$ cat src/rtl/sbox_layer_seq.sv
// Nibble-serial SWAN S-box layer shared by two requesters (round datapath, key schedule).
// One S-box substitutes one nibble per cycle, MSB nibble first; results are held until consumed.
module sbox_layer_seq #(
    parameter int BLOCK_SIZE = 64,
    parameter int SBOX_SIZE  = 4
) (
    input  logic                  clk,
    input  logic                  rst_n,
    input  logic                  req0_valid,
    output logic                  req0_ready,
    input  logic [0:BLOCK_SIZE-1] req0_data,
    input  logic                  req1_valid,
    output logic                  req1_ready,
    input  logic [0:BLOCK_SIZE-1] req1_data,
    output logic                  rsp_valid,
    input  logic                  rsp_ready,
    output logic [0:BLOCK_SIZE-1] rsp_data,
    output logic                  rsp_id,
    output logic                  busy
);

    localparam int NIB_NUM = BLOCK_SIZE / SBOX_SIZE;
    localparam int CNT_W   = (NIB_NUM > 1) ? $clog2(NIB_NUM) : 1;
    localparam logic [CNT_W-1:0] LAST_CNT = CNT_W'(NIB_NUM - 1);

    typedef enum logic [1:0] {
        IDLE = 2'd0,
        RUN  = 2'd1,
        DONE = 2'd2
    } state_t;

    state_t                state_reg, state_next;
    logic [CNT_W-1:0]      cnt_reg, cnt_next;
    logic [0:BLOCK_SIZE-1] data_reg, data_next;
    logic                  rsp_id_reg, rsp_id_next;
    logic                  last_reg, last_next;

    logic                  grant;
    logic [SBOX_SIZE-1:0]  nib [NIB_NUM];
    logic [SBOX_SIZE-1:0]  sbox_in;
    logic [SBOX_SIZE-1:0]  sbox_out;
    logic [0:BLOCK_SIZE-1] sub_data;

    // Split the state into nibbles and build the word with nibble cnt replaced.
    generate
        for (genvar gi = 0; gi < NIB_NUM; gi++) begin : g_nib
            assign nib[gi] = data_reg[gi*SBOX_SIZE +: SBOX_SIZE];
            assign sub_data[gi*SBOX_SIZE +: SBOX_SIZE] =
                (cnt_reg == CNT_W'(gi)) ? sbox_out : nib[gi];
        end
    endgenerate

    assign sbox_in = nib[cnt_reg];

    // The single shared SWAN S-box.
    always_comb begin
        case (sbox_in)
            4'h0: sbox_out = 4'h1;
            4'h1: sbox_out = 4'h2;
            4'h2: sbox_out = 4'hC;
            4'h3: sbox_out = 4'h5;
            4'h4: sbox_out = 4'h7;
            4'h5: sbox_out = 4'h8;
            4'h6: sbox_out = 4'hA;
            4'h7: sbox_out = 4'hF;
            4'h8: sbox_out = 4'h4;
            4'h9: sbox_out = 4'hD;
            4'hA: sbox_out = 4'hB;
            4'hB: sbox_out = 4'hE;
            4'hC: sbox_out = 4'h9;
            4'hD: sbox_out = 4'h6;
            4'hE: sbox_out = 4'h0;
            default: sbox_out = 4'h3;
        endcase
    end

    // Round-robin: on a tie the requester not served last wins; otherwise whoever is valid.
    assign grant = (req0_valid && req1_valid) ? ~last_reg : req1_valid;

    always_comb begin
        state_next  = state_reg;
        cnt_next    = cnt_reg;
        data_next   = data_reg;
        rsp_id_next = rsp_id_reg;
        last_next   = last_reg;
        req0_ready  = 1'b0;
        req1_ready  = 1'b0;
        case (state_reg)
            IDLE: begin
                // Gated by rst_n so the ready outputs stay low while reset is held.
                req0_ready = rst_n && req0_valid && !grant;
                req1_ready = rst_n && req1_valid && grant;
                if (req0_ready || req1_ready) begin
                    data_next   = grant ? req1_data : req0_data;
                    rsp_id_next = grant;
                    last_next   = grant;
                    cnt_next    = '0;
                    state_next  = RUN;
                end
            end
            RUN: begin
                data_next = sub_data;
                if (cnt_reg == LAST_CNT) begin
                    state_next = DONE;
                end else begin
                    cnt_next = cnt_reg + CNT_W'(1);
                end
            end
            DONE: begin
                if (rsp_ready) begin
                    state_next = IDLE;
                end
            end
            default: state_next = IDLE;
        endcase
    end

    always_ff @(posedge clk or negedge rst_n) begin
        if (!rst_n) begin
            state_reg  <= IDLE;
            cnt_reg    <= '0;
            data_reg   <= '0;
            rsp_id_reg <= 1'b0;
            last_reg   <= 1'b1;
        end else begin
            state_reg  <= state_next;
            cnt_reg    <= cnt_next;
            data_reg   <= data_next;
            rsp_id_reg <= rsp_id_next;
            last_reg   <= last_next;
        end
    end

    assign rsp_valid = (state_reg == DONE);
    assign busy      = (state_reg != IDLE);
    assign rsp_data  = data_reg;
    assign rsp_id    = rsp_id_reg;

endmodule
$ cat config.mk
export PLATFORM = ihp-sg13g2
export DESIGN_NAME = sbox_layer_seq
export DESIGN_NICKNAME = d
export VERILOG_FILES = /design/src/rtl/sbox_layer_seq.sv
export SDC_FILE = /design/constraint.sdc
export NUM_CORES = 1
export LEC_CHECK = 0
export BUFFER_PORTS_ARGS = -buffer_cell sg13g2_buf_2
export CAP_MARGIN = 30
export CELL_PAD_IN_SITES_DETAIL_PLACEMENT = 2
export CELL_PAD_IN_SITES_GLOBAL_PLACEMENT = 2
export CORE_MARGIN = 22
export CORE_UTILIZATION = 32
export CTS_CLUSTER_DIAMETER = 150
export DETAILED_ROUTE_END_ITERATION = 10
export PLACE_DENSITY_LB_ADDON = 0.1
export REMOVE_ABC_BUFFERS = 1
export SYNTH_ARGS = -nofsm -noshare
export SYNTH_HDL_FRONTEND = slang
export SYNTH_SLANG_ARGS = --single-unit
export TNS_END_PERCENT = 100
$ cat constraint.sdc
create_clock -name clk -period 2.2 [get_ports clk]
set_input_delay 0.22 -clock clk [delete_from_list [all_inputs] [get_ports clk]]
set_output_delay 0.22 -clock clk [all_outputs]
set_load 0.02 [all_outputs]
$ cat ihp-sg13g2_excerpts/config.mk
# From ihp-sg13g2/config.mk (excerpt)
# The design's config.mk overrides what is set with ?=.
export DONT_USE_CELLS += \
sg13g2_lgcp_1 \
sg13g2_sighold \
sg13g2_slgcp_1 \
sg13g2_dfrbp_2
export MIN_ROUTING_LAYER    ?= Metal2
export MAX_ROUTING_LAYER    ?= Metal5
$ cat ihp-sg13g2_excerpts/tech.lef
# From ihp-sg13g2/lef/sg13g2_tech.lef (excerpt)
LAYER Metal2
  TYPE ROUTING ;
  DIRECTION VERTICAL ;
  PITCH 0.48 ;
  WIDTH 0.20 ;
END Metal2
LAYER Metal3
  TYPE ROUTING ;
  DIRECTION HORIZONTAL ;
  PITCH 0.42 ;
  WIDTH 0.20 ;
END Metal3
LAYER Metal4
  TYPE ROUTING ;
  DIRECTION VERTICAL ;
  PITCH 0.48 ;
  WIDTH 0.20 ;
END Metal4
LAYER Metal5
  TYPE ROUTING ;
  DIRECTION HORIZONTAL ;
  PITCH 0.42 ;
  WIDTH 0.20 ;
END Metal5
# From ihp-sg13g2/lef/sg13g2_stdcell.lef (excerpt)
SITE CoreSite
  CLASS CORE ;
  SIZE 0.48 BY 3.78 ;
END CoreSite
$ cat ihp-sg13g2_excerpts/setRC.tcl
# From ihp-sg13g2/setRC.tcl (excerpt)
# kohm/um and pF/um, for estimates until the routed wires are extracted.
set_layer_rc -layer Metal2 -resistance 2.53519E-03 -capacitance 1.69121E-04
set_layer_rc -layer Metal3 -resistance 1.54329E-03 -capacitance 1.82832E-04
set_layer_rc -layer Metal4 -resistance 6.31424E-04 -capacitance 1.66454E-04
set_layer_rc -layer Metal5 -resistance 6.84051E-04 -capacitance 8.57431E-05
set_wire_rc -signal -resistance 2.07259E-03 -capacitance 1.73072E-04
set_wire_rc -clock -resistance 2.48603E-03 -capacitance 1.44812E-04
$ cat ihp-sg13g2_excerpts/cells.lib
/* Parts of the Liberty data used for synthesis and timing (excerpt, values as in the source).
   Cells: for some kinds of gate, the type with the most instances after synthesis of run 1. It also
   covers part of the worst setup path after layout of run 1. Delay tables are given for some arcs
   of that path, cut to the rows and columns near its slews and loads. The other tables are samples,
   cut to their first index points. Everything else is left out. */
/* ihp-sg13g2/lib/sg13g2_stdcell_typ_1p20V_25C.lib */
library (sg13g2_stdcell_typ_1p20V_25C) {
  delay_model : table_lookup;
  capacitive_load_unit (1,pf);
  leakage_power_unit : "1pW";
  time_unit : "1ns";
  voltage_unit : "1V";
  input_threshold_pct_fall : 50;
  input_threshold_pct_rise : 50;
  nom_temperature : 25;
  nom_voltage : 1.2;
  output_threshold_pct_fall : 50;
  output_threshold_pct_rise : 50;
  slew_lower_threshold_pct_fall : 20;
  slew_lower_threshold_pct_rise : 20;
  slew_upper_threshold_pct_fall : 80;
  slew_upper_threshold_pct_rise : 80;
  operating_conditions (sg13g2_stdcell_typ_1p20V_25C) {
    process : 1;
    temperature : 25;
    voltage : 1.2;
  }
  lu_table_template (TIMING_DELAY_7x7ds1) {
    variable_1 : input_net_transition;
    variable_2 : total_output_net_capacitance;
  }
  power_lut_template (passive_POWER_7x1ds1) {
    variable_1 : input_transition_time;
  }
  cell (sg13g2_and3_1) {
    area : 12.7008;
    pin (X) {
      direction : "output";
      function : "(A*B*C)";
      max_capacitance : 0.3;
      timing () {
        related_pin : "A";
        timing_sense : positive_unate;
        timing_type : combinational;
        cell_fall (TIMING_DELAY_7x7ds1) {
          index_1 ("0.0186, 0.0966");
          index_2 ("0.001, 0.0234");
          values ( \
            "0.0603311, 0.11736", \
            "0.0950463, 0.153547" \
          );
        }
      }
    }
    pin (A) {
      direction : "input";
      capacitance : 0.00253572;
    }
    pin (B) {
      direction : "input";
      capacitance : 0.00251441;
    }
    pin (C) {
      direction : "input";
      capacitance : 0.00252248;
    }
  }
  cell (sg13g2_buf_1) {
    area : 7.2576;
    pin (X) {
      direction : "output";
      function : "A";
      max_capacitance : 0.3;
      timing () {
        related_pin : "A";
        timing_sense : positive_unate;
        timing_type : combinational;
        cell_rise (TIMING_DELAY_7x7ds1) {
          index_1 ("0.174, 0.3294");
          index_2 ("0.039, 0.0648");
          values ( \
            "0.214343, 0.286279", \
            "0.246186, 0.317797" \
          );
        }
      }
    }
    pin (A) {
      direction : "input";
      capacitance : 0.00226339;
    }
  }
  cell (sg13g2_dfrbpq_1) {
    area : 48.9888;
    cell_leakage_power : 510.516;
    pin (Q) {
      direction : "output";
      function : "IQ";
      max_capacitance : 0.3;
    }
    pin (CLK) {
      direction : "input";
      capacitance : 0.00276968;
      internal_power () {
        rise_power (passive_POWER_7x1ds1) {
          index_1 ("0.0186, 0.0966");
          values ( \
            "0.0110468, 0.0106605" \
          );
        }
      }
    }
    pin (D) {
      direction : "input";
      capacitance : 0.00141962;
    }
    pin (RESET_B) {
      direction : "input";
      capacitance : 0.00508666;
    }
    ff (IQ,IQN) {
      clear : "RESET_B'";
      clocked_on : "CLK";
      next_state : "D";
    }
  }
  cell (sg13g2_mux2_1) {
    area : 18.144;
    cell_leakage_power : 246.339;
    pin (X) {
      direction : "output";
      function : "(!S*A0)+(S*A1)";
      max_capacitance : 0.3;
    }
    pin (A0) {
      direction : "input";
      capacitance : 0.00278055;
    }
    pin (A1) {
      direction : "input";
      capacitance : 0.00288461;
    }
    pin (S) {
      direction : "input";
      capacitance : 0.00505031;
    }
  }
  cell (sg13g2_mux4_1) {
    area : 38.1024;
    pin (X) {
      direction : "output";
      function : "(A0*(!S0*!S1))+(A1*(S0*!S1))+(A2*(!S0*S1))+(A3*(S0*S1))";
      max_capacitance : 0.3;
      timing () {
        related_pin : "A3";
        timing_sense : positive_unate;
        timing_type : combinational;
        cell_fall (TIMING_DELAY_7x7ds1) {
          index_1 ("0.0186, 0.0966, 0.174");
          index_2 ("0.0234, 0.039");
          values ( \
            "0.252591, 0.292632", \
            "0.283032, 0.323331", \
            "0.308496, 0.348614" \
          );
        }
      }
    }
    pin (A0) {
      direction : "input";
      capacitance : 0.0027824;
    }
    pin (A1) {
      direction : "input";
      capacitance : 0.00275974;
    }
    pin (A2) {
      direction : "input";
      capacitance : 0.00278105;
    }
    pin (A3) {
      direction : "input";
      capacitance : 0.00284281;
    }
    pin (S0) {
      direction : "input";
      capacitance : 0.00824878;
    }
    pin (S1) {
      direction : "input";
      capacitance : 0.00501805;
    }
  }
  cell (sg13g2_nor2_1) {
    area : 7.2576;
    cell_leakage_power : 82.9235;
    pin (Y) {
      direction : "output";
      function : "!(A+B)";
      max_capacitance : 0.3;
    }
    pin (A) {
      direction : "input";
      capacitance : 0.00304068;
    }
    pin (B) {
      direction : "input";
      capacitance : 0.00291906;
    }
  }
  cell (sg13g2_nor3_2) {
    area : 16.3296;
    pin (Y) {
      direction : "output";
      function : "!(A+B+C)";
      max_capacitance : 0.6;
      timing () {
        related_pin : "B";
        timing_sense : negative_unate;
        timing_type : combinational;
        cell_rise (TIMING_DELAY_7x7ds1) {
          index_1 ("0.0186, 0.0966");
          index_2 ("0.001, 0.0468, 0.078");
          values ( \
            "0.0646975, 0.269395, 0.406645", \
            "0.0892436, 0.298488, 0.43628" \
          );
        }
      }
    }
    pin (A) {
      direction : "input";
      capacitance : 0.00575969;
    }
    pin (B) {
      direction : "input";
      capacitance : 0.0057518;
    }
    pin (C) {
      direction : "input";
      capacitance : 0.00557185;
    }
  }
  cell (sg13g2_o21ai_1) {
    area : 9.072;
    cell_leakage_power : 126.64;
    pin (Y) {
      direction : "output";
      function : "!((A1+A2)*B1)";
      max_capacitance : 0.3;
      timing () {
        related_pin : "A1";
        timing_sense : negative_unate;
        timing_type : combinational;
        cell_fall (TIMING_DELAY_7x7ds1) {
          index_1 ("0.174, 0.3294, 0.6408");
          index_2 ("0.001, 0.0234");
          values ( \
            "0.089886, 0.206298", \
            "0.11147, 0.254549", \
            "0.137592, 0.328458" \
          );
        }
      }
    }
    pin (A1) {
      direction : "input";
      capacitance : 0.00337155;
    }
    pin (A2) {
      direction : "input";
      capacitance : 0.0033406;
    }
    pin (B1) {
      direction : "input";
      capacitance : 0.00320963;
    }
  }
}
After elaboration in Yosys (flattened, before gate mapping)
Memory sizes are Yosys's and may differ from the RTL's.
Index checks and enable logic that the tools add are counted.
- shift operators: 0
- eq/ne operators: 36
- div/mod/pow operators: 0
- bitwise logic cells: 2
- multipliers: 0
- $lt $le $gt $ge: 1
- reductions and logical operators: 30
- add/sub/neg operators: 1
- multiplexer cells: 32
- operators by type and width (kind ; count):
    2-to-1 mux 64 bit ; 2
    case mux 64 bit (2 select lines) ; 1
    2-to-1 mux 4 bit ; 20
    AND reduction 3 bit ; 18
    inequality test 2 bit, second input constant ; 18
    == test 4 bit, second input constant ; 8
    binary-select mux 4 bit (select 4 bit) ; 1
    == test 4 x 3 -> 1 bit, second input constant ; 4
    == test 4 x 2 -> 1 bit, second input constant ; 2
    case mux 4 bit (2 select lines) ; 1
    2-to-1 mux 2 bit ; 3
    case mux 2 bit (3 select lines) ; 1
    greater-or-equal comparator 5 bit, second input constant ; 1
    logical AND 1 bit ; 5
    inverter 4 -> 5 bit ; 1
    adder 4 x 1 -> 4 bit, second input constant ; 1
    == test 4 x 1 -> 1 bit, second input constant ; 1
    zero test 4 bit ; 1
    nonzero test 2 bit ; 2
    2-to-1 mux 1 bit ; 3
    == test 2 x 1 -> 1 bit, second input constant ; 1
    == test 2 bit, second input constant ; 1
    zero test 2 bit ; 1
    inequality test 2 x 1 -> 1 bit, second input constant ; 1
    other kinds (4) ; 4
- bits in registers: 72
- memories: 1
- output and inout bits: 69
- latch bits: 0
- bits in read-only memories: 64
- RAM bits: 0
- word-level logic and storage cells: 123
- input port bits: 133
- memory list (name ; depth ; bits a word ; read ports ; clocked after Yosys merged registers in ; write ports ; RTL line ; source):
    (no name shown) ; 16 ; 4 ; 1 ; 0 ; 0 ; 57 ; case (sbox_in)

Logic depth before layout (Yosys ltp)
Gate-level depths: netlist of run 1.
- depth in word-level cells: 7
- depth in mapped cells: 11
- depth with buffers taken out: 7

Least setup slack after synthesis of run 1
OpenSTA, ideal clock, no wires.
- path type: register to register
- start: reg cnt_reg[1]
- end: reg data_reg, in the netlist rsp_data[12]
- stages on the path, launching flop included: 11
- setup slack: 0.635 ns
- data arrival time: 1.443 ns
- clock period less this slack: 1.565 ns
- data required time: 2.078 ns
- path buffers: 4
- setup time: 0.122 ns
- path through: dfrbpq_1 > buf_16 > buf_16 > mux4_1 > a22oi_1 > buf_4 > nand4_1 > xor2_1 > a21oi_2 > buf_8 > o21ai_1
- longest elaborated chain between the ends: 7
- elaborated cells on any way between the ends: 10
- classes of those cells: eq/ne: 2; mux: 5; bitwise: 1; reduce/logical: 1; memory: 1
- ends and longest elaborated chain (item ; RTL line ; source):
    from (decl) ; 33 ; logic [CNT_W-1:0] cnt_reg, cnt_next;
    from (signal assigned) ; 127 ; cnt_reg <= cnt_next;
    inverter 4 -> 5 bit (implied by the code) ; 53 ; assign sbox_in = nib[cnt_reg];
    binary-select mux 4 bit (select 4 bit) ; 53 ;
    2-to-1 mux 4 bit (implied by the code) (2 in series) ; 53 ;
    memory (16 x 4 bit) ; -- ;
    2-to-1 mux 4 bit ; 49 ; (cnt_reg == CNT_W'(gi)) ? sbox_out : nib[gi];
    case mux 64 bit (2 select lines) ; 88 ; case (state_reg)
    to (signal assigned) ; 128 ; data_reg <= data_next;
    to (decl) ; 34 ; logic [0:BLOCK_SIZE-1] data_reg, data_next;
Parallel ways exist; a longest one is shown, timed or not. The select of a mux whose other input is x is not followed.
A chain may end at the register's enable or synchronous reset.

Worst setup path in the final report of run 1
- start: reg cnt_reg[0]
- end: reg data_reg, in the netlist rsp_data[35]
Same word-level chain as after synthesis.

Use of the excerpt's cells after synthesis of run 1
- instances and area (cell type ; count ; area (sq um)):
    o21ai_1 ; 84 ; 762.0
    dfrbpq_1 ; 72 ; 3527.2
    mux2_1 ; 66 ; 1197.5
    nor2_1 ; 42 ; 304.8
    buf_1 ; 27 ; 196.0
    mux4_1 ; 18 ; 685.8
    nor3_2 ; 1 ; 16.3
    and3_1 ; 1 ; 12.7
    other types (23) ; 222 ; 2227.1
    total ; 533 ; 8929.5

Slew, load and delay along the final worst setup path of run 1
With extracted wires. A load is pins plus wire; the timer also models wire resistance, so a delay can differ from the table's value at that load.
- path type: register to register
- launch clock arrival: 0.2972 ns
- arcs (cell type ; pins ; edges ; input wire delay (ns) ; slew at the input (ns) ; load (pF) ; cell delay (ns) ; output arrival (ns)):
    dfrbpq_1 ; CLK to Q ; rise to rise ; 0.0000 ; 0.0286 ; 0.0521 ; 0.3057 ; 0.6029
    buf_8 ; A to X ; rise to rise ; 0.0001 ; 0.2153 ; 0.0622 ; 0.1525 ; 0.7556
    buf_8 ; A to X ; rise to rise ; 0.0004 ; 0.0497 ; 0.0752 ; 0.0992 ; 0.8552
    mux4_1 ; S0 to X ; rise to fall ; 0.0007 ; 0.0500 ; 0.0135 ; 0.2559 ; 1.1118
    mux4_1 ; A3 to X ; fall to fall ; 0.0002 ; 0.0704 ; 0.0289 ; 0.2866 ; 1.3987
    a21o_1 ; B1 to X ; fall to fall ; 0.0002 ; 0.1148 ; 0.0088 ; 0.1507 ; 1.5496
    and3_1 ; A to X ; fall to fall ; 0.0001 ; 0.0451 ; 0.0077 ; 0.0893 ; 1.6389
    nor3_2 ; B to Y ; fall to rise ; 0.0001 ; 0.0369 ; 0.0325 ; 0.2115 ; 1.8506
    buf_1 ; A to X ; rise to rise ; 0.0009 ; 0.2346 ; 0.0504 ; 0.2572 ; 2.1086
    o21ai_1 ; A1 to Y ; rise to fall ; 0.0016 ; 0.2103 ; 0.0052 ; 0.1180 ; 2.2282
- data arrival time: 2.2283 ns
- data required time: 2.3694 ns
- setup slack: 0.1412 ns

==> flow_metrics.py, run 1 <==
metrics = {
    "run_status": {
        "status": "finished, violations left",
        "violations": "max-fanout violations",
    },
    "cts": {
        "ctsHoldBuffers": 0,
        "htree_levels": 4,
        "numCtsBuffers": 17,
        "cts_tree": "built",
        "clockBufferDepth": 2,
        "clk_pin_slew_ps": 30,
        "cts_root_buf": "buf_8",
        "clock_sinks": 72,
        "clkLatencyLatePin_ps": 300,
        "cts_setup_buffers": 0,
        "cts_resized": 0,
    },
    "drt": {
        "via_per_inst": 6.24,
        "detail_route.wl_per_cell_um": 39.5,
        "drt_wl_total_mm": 30.5,
        "drt-initial-drc-count": 241,
        "drc": 0,
        "ant_nets": 0,
        "vias": 4830,
        "firstDrtPassIters": 4,
    },
    "setup_path": {
        "critical_path.max_fanout": 8,
        "crit_path_end_kind": "flip-flop",
        "crit_path_top_delay_cell": "dfrbpq_1",
        "critical_path.top_delay_family": "multiplexers",
        "crit_path_start_kind": "flip-flop",
        "arrival_ps": 2230,
        "worstPathCellList": "buf_8, buf_8, mux4_1, mux4_1, a21o_1, and3_1, nor3_2, buf_1, o21ai_1",
        "critical_path_class": "reg -> reg",
        "cp.required_ps": 2370,
        "critPathBufInv": 3,
        "slowest_delay_ps": 310,
    },
    "die": {
        "start_util_pct": 32.2,
        "nWellTaps": 0,
        "chipWidth_um": 211,
        "dieArea_um2": 44500,
        "die_h_um": 211,
        "core-area_um2": 27700,
        "io-pin-count": 202,
        "rows": 44,
    },
    "yosys": {
        "syn_avg_cell_area_um2": 16.8,
        "netlist_top_cells_count": "o21ai_1, dfrbpq_1, mux2_1",
        "yosysMostFrequentCell": "o21ai_1",
        "yosys_most_used_dff": "dfrbpq_1",
        "ys.warnings.count": 1,
        "synth_area_leader_cell": "dfrbpq_1",
        "syn-cell-area_um2": 8930,
        "synth.area.top_cells": "dfrbpq_1, mux2_1, o21ai_1, mux4_1, a21oi_1",
        "ys_ff_latch": 72,
        "ys_types": 31,
        "synth-seq-area-share_pct": 39.5,
        "synth_cells": 533,
        "synth_top_cell_area_share_pct": 39.5,
    },
    "placement": {
        "dpl.hpwl_mm": 25.8,
        "portBuffers": 201,
        "routabilityCongestion": 0.576,
    },
    "timing": {
        "finalSetupViolCount": 0,
        "final_max_slew_viol_count": 0,
        "final.setup.tns_ps": 0,
        "max_freq_mhz": 486,
        "rsz0062_at_grt": "no",
        "fin_crit_sh_pct": 93.6,
        "period_needed_ps": 2060,
        "drv_fanout": 1,
        "worst_pin_slew_ps": 505,
        "slew_headroom_pct": 79.9,
        "finClkSkew_ps": 4.07,
        "finalHoldViolCount": 0,
    },
    "job": {
        "maxCapViolCount": 0,
    },
    "power_and_ir_drop": {
        "total_power_mw": 8.96,
        "leakagePower_nw": 1070,
        "powerDensity_nw_per_um2": 779,
        "ir_drop_v": 0.0102,
    },
    "global_routing": {
        "grt_overflow": 0,
        "grt_pass1_vias": 5470,
        "track_usage_pct": 9.15,
        "grt_start_max_net_pins": 17,
        "antenna_found_initial": 0,
        "grt_pass1_wl_mm": 44.6,
    },
    "final_layout": {
        "antenna_cells": 0,
        "multi_input_area_um2": 4730,
        "ff_latch_area_um2": 3530,
        "largest_reg_flops": 64,
        "syn_to_final_growth_pct": 28.8,
        "nets": 901,
        "fill_cells": 1856,
        "utilization_pct": 41.5,
        "drive_gt1_share_pct": 30.5,
    },
    "hold_path": {
        "hp-class": "in -> reg",
    },
}
==> stage by stage <==
| stage | cell area (um2) | hold WS (ps) | std cells | worst slack [ps] |
|---|---|---|---|---|
| after floorplan | 8390 | 290 | 489 | 87.5 |
| after global placement | 10700 | 298 | 749 | 292 |
| after detailed placement | 10700 | 300 | 749 | 174 |
| after CTS | 11500 | 99.9 | 774 | 165 |
| after global routing | 11500 | 102 | 774 | 22.9 |
| final | 11500 | 120 | 774 | 141 |
==> cell usage in the layout (no fill, tap or decap), types with 3 or more instances in the layout <==
master      n
a21o_1     23
a21oi_1    36
a221oi_1    3
a22oi_1    26
and2_1     28
buf_1      45
buf_16     16
buf_2     210
buf_4       3
buf_8       3
dfrbpq_1   72
inv_1      32
mux2_1     66
mux4_1     18
nand2_1    38
nand2b_1    6
nand3_1     5
nor2_1     42
nor2b_1     5
o21ai_1    84
or2_1       3
==> area by class of cell <==
type,count,area share [%]
sequential,72,30.7
multi-input combinational,393,41.1
inverter,24,1.14
clock buffer,17,6.51
clock inverter,8,0.378
timing repair buffer,260,20.2
==> tightest hold or removal path, stage by stage <==
cell and delay [ps]:
buf_2 50, nand2b_1 70, o21ai_1 40
==> cells by family (layout without fill, tap and decap cells) <==
group,count (synthesis),count (layout),share of synthesized area [%]
flops,72,72,39.5
buf+inv,68,309,7.52
xor+xnor,2,2,0.325
simple gates,134,134,12.3
mux,84,84,21.1
compound gates,173,173,19.3
==> power breakdown <==
part | switching (mW) | internal [mW]
clock | 0.476 | 1.10
sequential | 0.425 | 2.68
combinational | 2.55 | 1.72
total | 3.45 | 5.50
==> per-layer routing <==
metal | track usage (%) | up-vias | wire length [um]
Metal1 | - | 2460 | -
Metal2 | 23.5 | 2316 | 17000
Metal3 | 14.2 | 52 | 13200
Metal4 | 0 | 2 | 269
Metal5 | 0 | - | 20
==> final timing paths <==
check,to,start,slack (ps),depth (start not counted)
hold reg to reg,rsp_data[48]$_DFFE_PN0P_,rsp_data[48]$_DFFE_PN0P_,300,2
setup / recovery,rsp_data[35]$_DFFE_PN0P_,cnt_reg[0]$_DFFE_PN0P_,140,9
min in group asynchronous,rsp_data[14]$_DFFE_PN0P_,rst_n,210,1
max in group asynchronous,rsp_data[49]$_DFFE_PN0P_,rst_n,1080,5
setup reg to reg,rsp_data[35]$_DFFE_PN0P_,cnt_reg[0]$_DFFE_PN0P_,140,9
hold / removal,state_reg[1]$_DFFE_PN0P_,rsp_ready,120,3
(Power assumes the default switching activity.)
==> inputs of run 2 (changes only) <==
CORE_MARGIN = 30   (was 22)
==> run 2 against run 1 <==
Effect of this change: the run still ends with max-fanout violations unresolved; cell count grew 0.52%; clock-buffer cell count is the same; global-route usage shrank 0.70 points; critical path depth shrank 1; critical path type unchanged; critical endpoint is now rsp_data[1]$_DFFE_PN0P_.
==> flow_metrics.py, run 2 (synthesis results as in run 1) <==
metrics = {
    "cts": {
        "ctsHoldBuffers": 0,
        "clock_sinks": 72,
        "clk_pin_slew_ps": 30,
        "cts_root_buf": "buf_8",
        "clockBufferDepth": 2,
        "clkLatencyLatePin_ps": 310,
        "numCtsBuffers": 17,
        "cts_tree": "built",
        "htree_levels": 4,
    },
    "setup_path": {
        "critical_path.max_fanout": 8,
        "worstPathCellList": "buf_2, mux4_1, a22oi_1, a22oi_1, a221oi_1, o21ai_1, buf_1, a22oi_1",
        "crit_path_end_kind": "flip-flop",
        "critical_path_class": "reg -> reg",
        "critical_path.top_delay_family": "compound AO/OA/AOI/OAI gates",
        "crit_path_start_kind": "flip-flop",
        "crit_path_top_delay_cell": "dfrbpq_1",
        "cp_common_cell": "a22oi_1",
        "slowest_delay_ps": 310,
        "critPathBufInv": 2,
        "arrival_ps": 2230,
        "cp.required_ps": 2350,
    },
    "global_routing": {
        "grt_pass1_vias": 5512,
        "grt.metal4_usage_pct": 0,
        "use_metal3_pct": 12.9,
        "busiest_layer": "Metal2",
        "use_metal2_pct": 21.8,
        "track_usage_pct": 8.45,
        "grt_start_max_net_pins": 17,
        "grt_pass1_wl_mm": 46.9,
        "grt_overflow": 0,
        "antenna_found_initial": 0,
    },
    "timing": {
        "max_freq_mhz": 483,
        "drv_fanout": 1,
        "worst_pin_slew_ps": 497,
        "period_needed_ps": 2070,
        "fin_crit_sh_pct": 94.2,
        "finalHoldViolCount": 0,
        "finalSetupViolCount": 0,
        "final_max_slew_viol_count": 0,
        "final.setup.tns_ps": 0,
        "slew_headroom_pct": 80.2,
        "finClkSkew_ps": 16.2,
        "rsz0062_at_grt": "no",
    },
    "drt": {
        "firstDrtPassIters": 4,
        "via_per_inst": 6.30,
        "ant_nets": 0,
        "detail_route.wl_per_cell_um": 42.6,
        "drt_wl_total_mm": 33.1,
        "drc": 0,
        "vias": 4901,
        "drt-initial-drc-count": 217,
    },
    "die": {
        "start_util_pct": 32.2,
        "die_h_um": 227,
        "io-pin-count": 202,
        "rows": 44,
        "nWellTaps": 0,
        "dieArea_um2": 51600,
        "chipWidth_um": 227,
        "core-area_um2": 27700,
    },
    "placement": {
        "portBuffers": 201,
        "routabilityCongestion": 0.588,
        "dp.cells": 746,
        "dpl.hpwl_mm": 27.9,
    },
    "final_layout": {
        "layout_common_cells": "buf_2, o21ai_1, dfrbpq_1",
        "final_cells": 778,
        "drive_gt1_share_pct": 29.9,
        "utilization_pct": 41.5,
        "fill_cells": 1885,
        "nets": 905,
        "largest_reg_flops": 64,
        "syn_to_final_growth_pct": 28.8,
        "antenna_cells": 0,
        "layout_commonest_cell": "buf_2",
    },
    "power_and_ir_drop": {
        "p_sw_mw": 3.54,
        "ir_drop_v": 0.00966,
        "powerDensity_nw_per_um2": 786,
        "leakagePower_nw": 1070,
        "power.share.clock_pct": 17.5,
        "swShare_pct": 39.2,
        "pwr-share-seq_pct": 34.8,
        "intPower_mw": 5.50,
        "combPwrFrac_pct": 47.6,
    },
    "run_status": {
        "violations": "max-fanout violations",
        "status": "finished, violations left",
    },
    "hold_path": {
        "hp-class": "in -> reg",
    },
    "job": {
        "maxCapViolCount": 0,
    },
}
==> run 2: worst register-to-register path: stages (launching register included) <==
cell,delay [ps]
dfrbpq_1,310
buf_2,230
mux4_1,310
a22oi_1,170
a22oi_1,180
a221oi_1,230
o21ai_1,150
buf_1,200
a22oi_1,130
==> run 2: final timing paths <==
path                                           from                  endpoint  slack [ps]  cells past startpoint
hold / removal                            rsp_ready  state_reg[1]$_DFFE_PN0P_         120                      3
setup / recovery             cnt_reg[0]$_DFFE_PN0P_   rsp_data[1]$_DFFE_PN0P_         130                      8
max in group asynchronous                     rst_n  rsp_data[52]$_DFFE_PN0P_        1010                      5
min in group asynchronous                     rst_n  rsp_data[10]$_DFFE_PN0P_         220                      1
setup reg to reg             cnt_reg[0]$_DFFE_PN0P_   rsp_data[1]$_DFFE_PN0P_         130                      8
hold reg to reg            rsp_data[51]$_DFFE_PN0P_  rsp_data[51]$_DFFE_PN0P_         300                      2
==> run 2: timing repair <==
action,4_1_cts,5_1_grt
hold endpoints to repair,0,0
resized for setup,0,1
setup endpoints to repair,0,19
setup buffers,0,7
==> run 2: metrics by stage <==
| step | setup WS, ps | hold WS [ps] | total power [mW] | instance area, um2 |
|---|---|---|---|---|
| 2_1_floorplan | 87.5 | 290 | 5.55 | 8390 |
| 3_3_place_gp | 276 | 296 | 7.28 | 10700 |
| 3_5_place_dp | 146 | 298 | 7.42 | 10700 |
| 4_1_cts | 134 | 105 | 9.04 | 11400 |
| 5_1_grt | 10.9 | 80.2 | 9.60 | 11500 |
| 6_report | 128 | 120 | 9.04 | 11500 |
==> run 2: per-layer routing <==
metal   wire length [um]  vias up
Metal5                 6        -
Metal1                 -     2470
Metal4               448        2
Metal2             18500     2366
Metal3             14100       63
==> run 2: power by group through the flow <==
stage / clock, mW / combinational (mW) / sequential (mW)
floorplan: 0 / 2.23 / 3.32
global placement: 0 / 4.09 / 3.19
detailed placement: 0 / 4.24 / 3.18
CTS: 1.61 / 4.27 / 3.16
global route: 1.67 / 4.72 / 3.22
finish: 1.59 / 4.30 / 3.15
==> run 2: cell type report <==
cell class	instances	area, um2	area share (%)
clock inverters	8	43.5	0.379
repair buffers	264	2320	20.2
multi-input cells	393	4730	41.1
flip-flops and latches	72	3530	30.7
inverters	24	131	1.14
clock buffers	17	749	6.51
==> inputs of run 3 (changes only) <==
HOLD_SLACK_MARGIN = 0.15   (was not set)
==> run 3 against run 2 <==
Effect of this change: the run still ends with max-fanout violations unresolved; critical path depth unchanged; non-clock buffer count up 1; utilization rose by 0.059 points; register-to-register slack hardly changed; wire length is essentially flat; global-route usage unchanged; hold slack better by 100 ps; first-iteration DRC count up 3.7%; combinational power about the same; maximum frequency rose by 0.44%; clock skew decreased by 4.3 ps; largest cell class unchanged.
==> flow_metrics.py, run 3 (synthesis results as in run 1) <==
metrics = {
    "die": {
        "rows": 44,
        "die_h_um": 227,
        "chipWidth_um": 227,
        "nWellTaps": 0,
        "start_util_pct": 32.2,
        "core-area_um2": 27700,
        "io-pin-count": 202,
        "dieArea_um2": 51600,
    },
    "global_routing": {
        "grt_pass1_vias": 5517,
        "grt_start_max_net_pins": 17,
        "grt_pass1_wl_mm": 46.9,
        "antenna_found_initial": 0,
        "track_usage_pct": 8.45,
        "grt_overflow": 0,
    },
    "setup_path": {
        "critical_path.max_fanout": 8,
        "critical_path_class": "reg -> reg",
        "cp.required_ps": 2350,
        "crit_path_end_kind": "flip-flop",
        "regToRegSetupSlack_ps": 140,
        "arrival_ps": 2220,
        "crit_path_start_kind": "flip-flop",
    },
    "power_and_ir_drop": {
        "ir_drop_v": 0.00959,
        "powerDensity_nw_per_um2": 784,
        "leakagePower_nw": 1070,
        "total_power_mw": 9.03,
    },
    "drt": {
        "metal4_length_um": 488,
        "detail_route.wl_per_cell_um": 42.5,
        "firstDrtPassIters": 4,
        "via_per_inst": 6.29,
        "drt-initial-drc-count": 225,
        "drt_wl_total_mm": 33.1,
        "topRoutingLayerUsed": "Metal4",
        "drt-metal2-wl_mm": 18.5,
        "wl_metal3_mm": 14.2,
        "drc": 0,
        "vias": 4899,
        "ant_nets": 0,
    },
    "final_layout": {
        "ff_latch_area_um2": 3530,
        "antenna_cells": 0,
        "fill_cells": 1885,
        "layout_commonest_cell": "buf_2",
        "layout_common_cells": "buf_2, o21ai_1, dfrbpq_1",
        "nets": 906,
        "syn_to_final_growth_pct": 29.0,
        "drive_gt1_share_pct": 29.9,
        "largest_reg_flops": 64,
        "multi_input_area_um2": 4730,
    },
    "timing": {
        "max_freq_mhz": 485,
        "final_max_slew_viol_count": 0,
        "slew_headroom_pct": 80.2,
        "drv_fanout": 1,
        "finalSetupViolCount": 0,
        "setup_slack_ps": 137,
        "rsz0062_at_grt": "no",
        "finClkSkew_ps": 11.9,
        "fin_crit_sh_pct": 93.8,
        "worst_pin_slew_ps": 495,
        "finalHoldViolCount": 0,
        "period_needed_ps": 2060,
        "final.setup.tns_ps": 0,
    },
    "cts": {
        "cts_root_buf": "buf_8",
        "clkLatencyLatePin_ps": 300,
        "clock_sinks": 72,
        "clockBufferDepth": 2,
        "clk_pin_slew_ps": 30,
        "numCtsBuffers": 17,
        "htree_levels": 4,
        "cts_tree": "built",
    },
    "run_status": {
        "violations": "max-fanout violations",
        "status": "finished, violations left",
    },
    "placement": {
        "routabilityCongestion": 0.588,
        "pre_cts_slack_ps": 146,
        "dpl.hpwl_mm": 27.9,
        "portBuffers": 201,
    },
    "hold_path": {
        "hp-class": "in -> async",
    },
    "job": {
        "maxCapViolCount": 0,
    },
}
[run 3: cell count changes in the layout (fill, tap and decap cells not counted), sizes merged]
cell         delta
dlygate4sd3     +1
[run 3: critical path, cell delays in order (launching register included)]
cell and delay [ps]:
dfrbpq_1 320, buf_2 230, mux4_1 310, a22oi_1 170, a22oi_1 190, a221oi_1 230, o21ai_1 150, buf_1 200
a22oi_1 130
[run 3: worst paths after layout]
check	startpoint	to	depth (start not counted)
max	cnt_reg[0]$_DFFE_PN0P_	rsp_data[1]$_DFFE_PN0P_	8
min	rst_n	rsp_data[10]$_DFFE_PN0P_	1
max reg2reg	cnt_reg[0]$_DFFE_PN0P_	rsp_data[1]$_DFFE_PN0P_	8
min reg2reg	rsp_data[51]$_DFFE_PN0P_	rsp_data[51]$_DFFE_PN0P_	2
max in group asynchronous	rst_n	rsp_data[52]$_DFFE_PN0P_	5
min in group clk	req0_valid	last_reg$_DFFE_PN1P_	4
[run 3: repair_timing]
action / 4_1_cts / 5_1_grt
hold buffers: 1 / 0
gates resized for setup: 0 / 1
setup buffers: 0 / 7
setup endpoints to repair: 0 / 19
hold endpoints to repair: 1 / 0
[run 3: per-layer routing]
metal	track usage (%)	vias to the layer above
Metal3	12.9	65
Metal5	0	-
Metal1	-	2475
Metal2	21.8	2359
Metal4	0	0
[run 3: per-stage QoR]
step / hold WS, ps / instance area, um2 / cells / util, %
floorplan: 290 / 8390 / 489 / -
global placement: 296 / 10700 / 746 / 38.5
detailed placement: 298 / 10700 / 746 / 38.5
CTS: 210 / 11500 / 772 / 41.4
global route: 175 / 11500 / 779 / 41.6
finish: 225 / 11500 / 779 / 41.6
[run 3: final cells by class]
type | instances | area share [%]
inverters | 24 | 1.13
clock inverters | 8 | 0.378
multi-input cells | 393 | 41.1
flip-flops and latches | 72 | 30.6
clock buffers | 17 | 6.50
repair buffers | 265 | 20.3
[run 3: report_power, final]
group          total [mW]  switching [mW]  internal [mW]
logic                4.30            2.58           1.72
clock network        1.58           0.483           1.10
registers            3.15           0.468           2.68
total                9.03            3.54           5.50
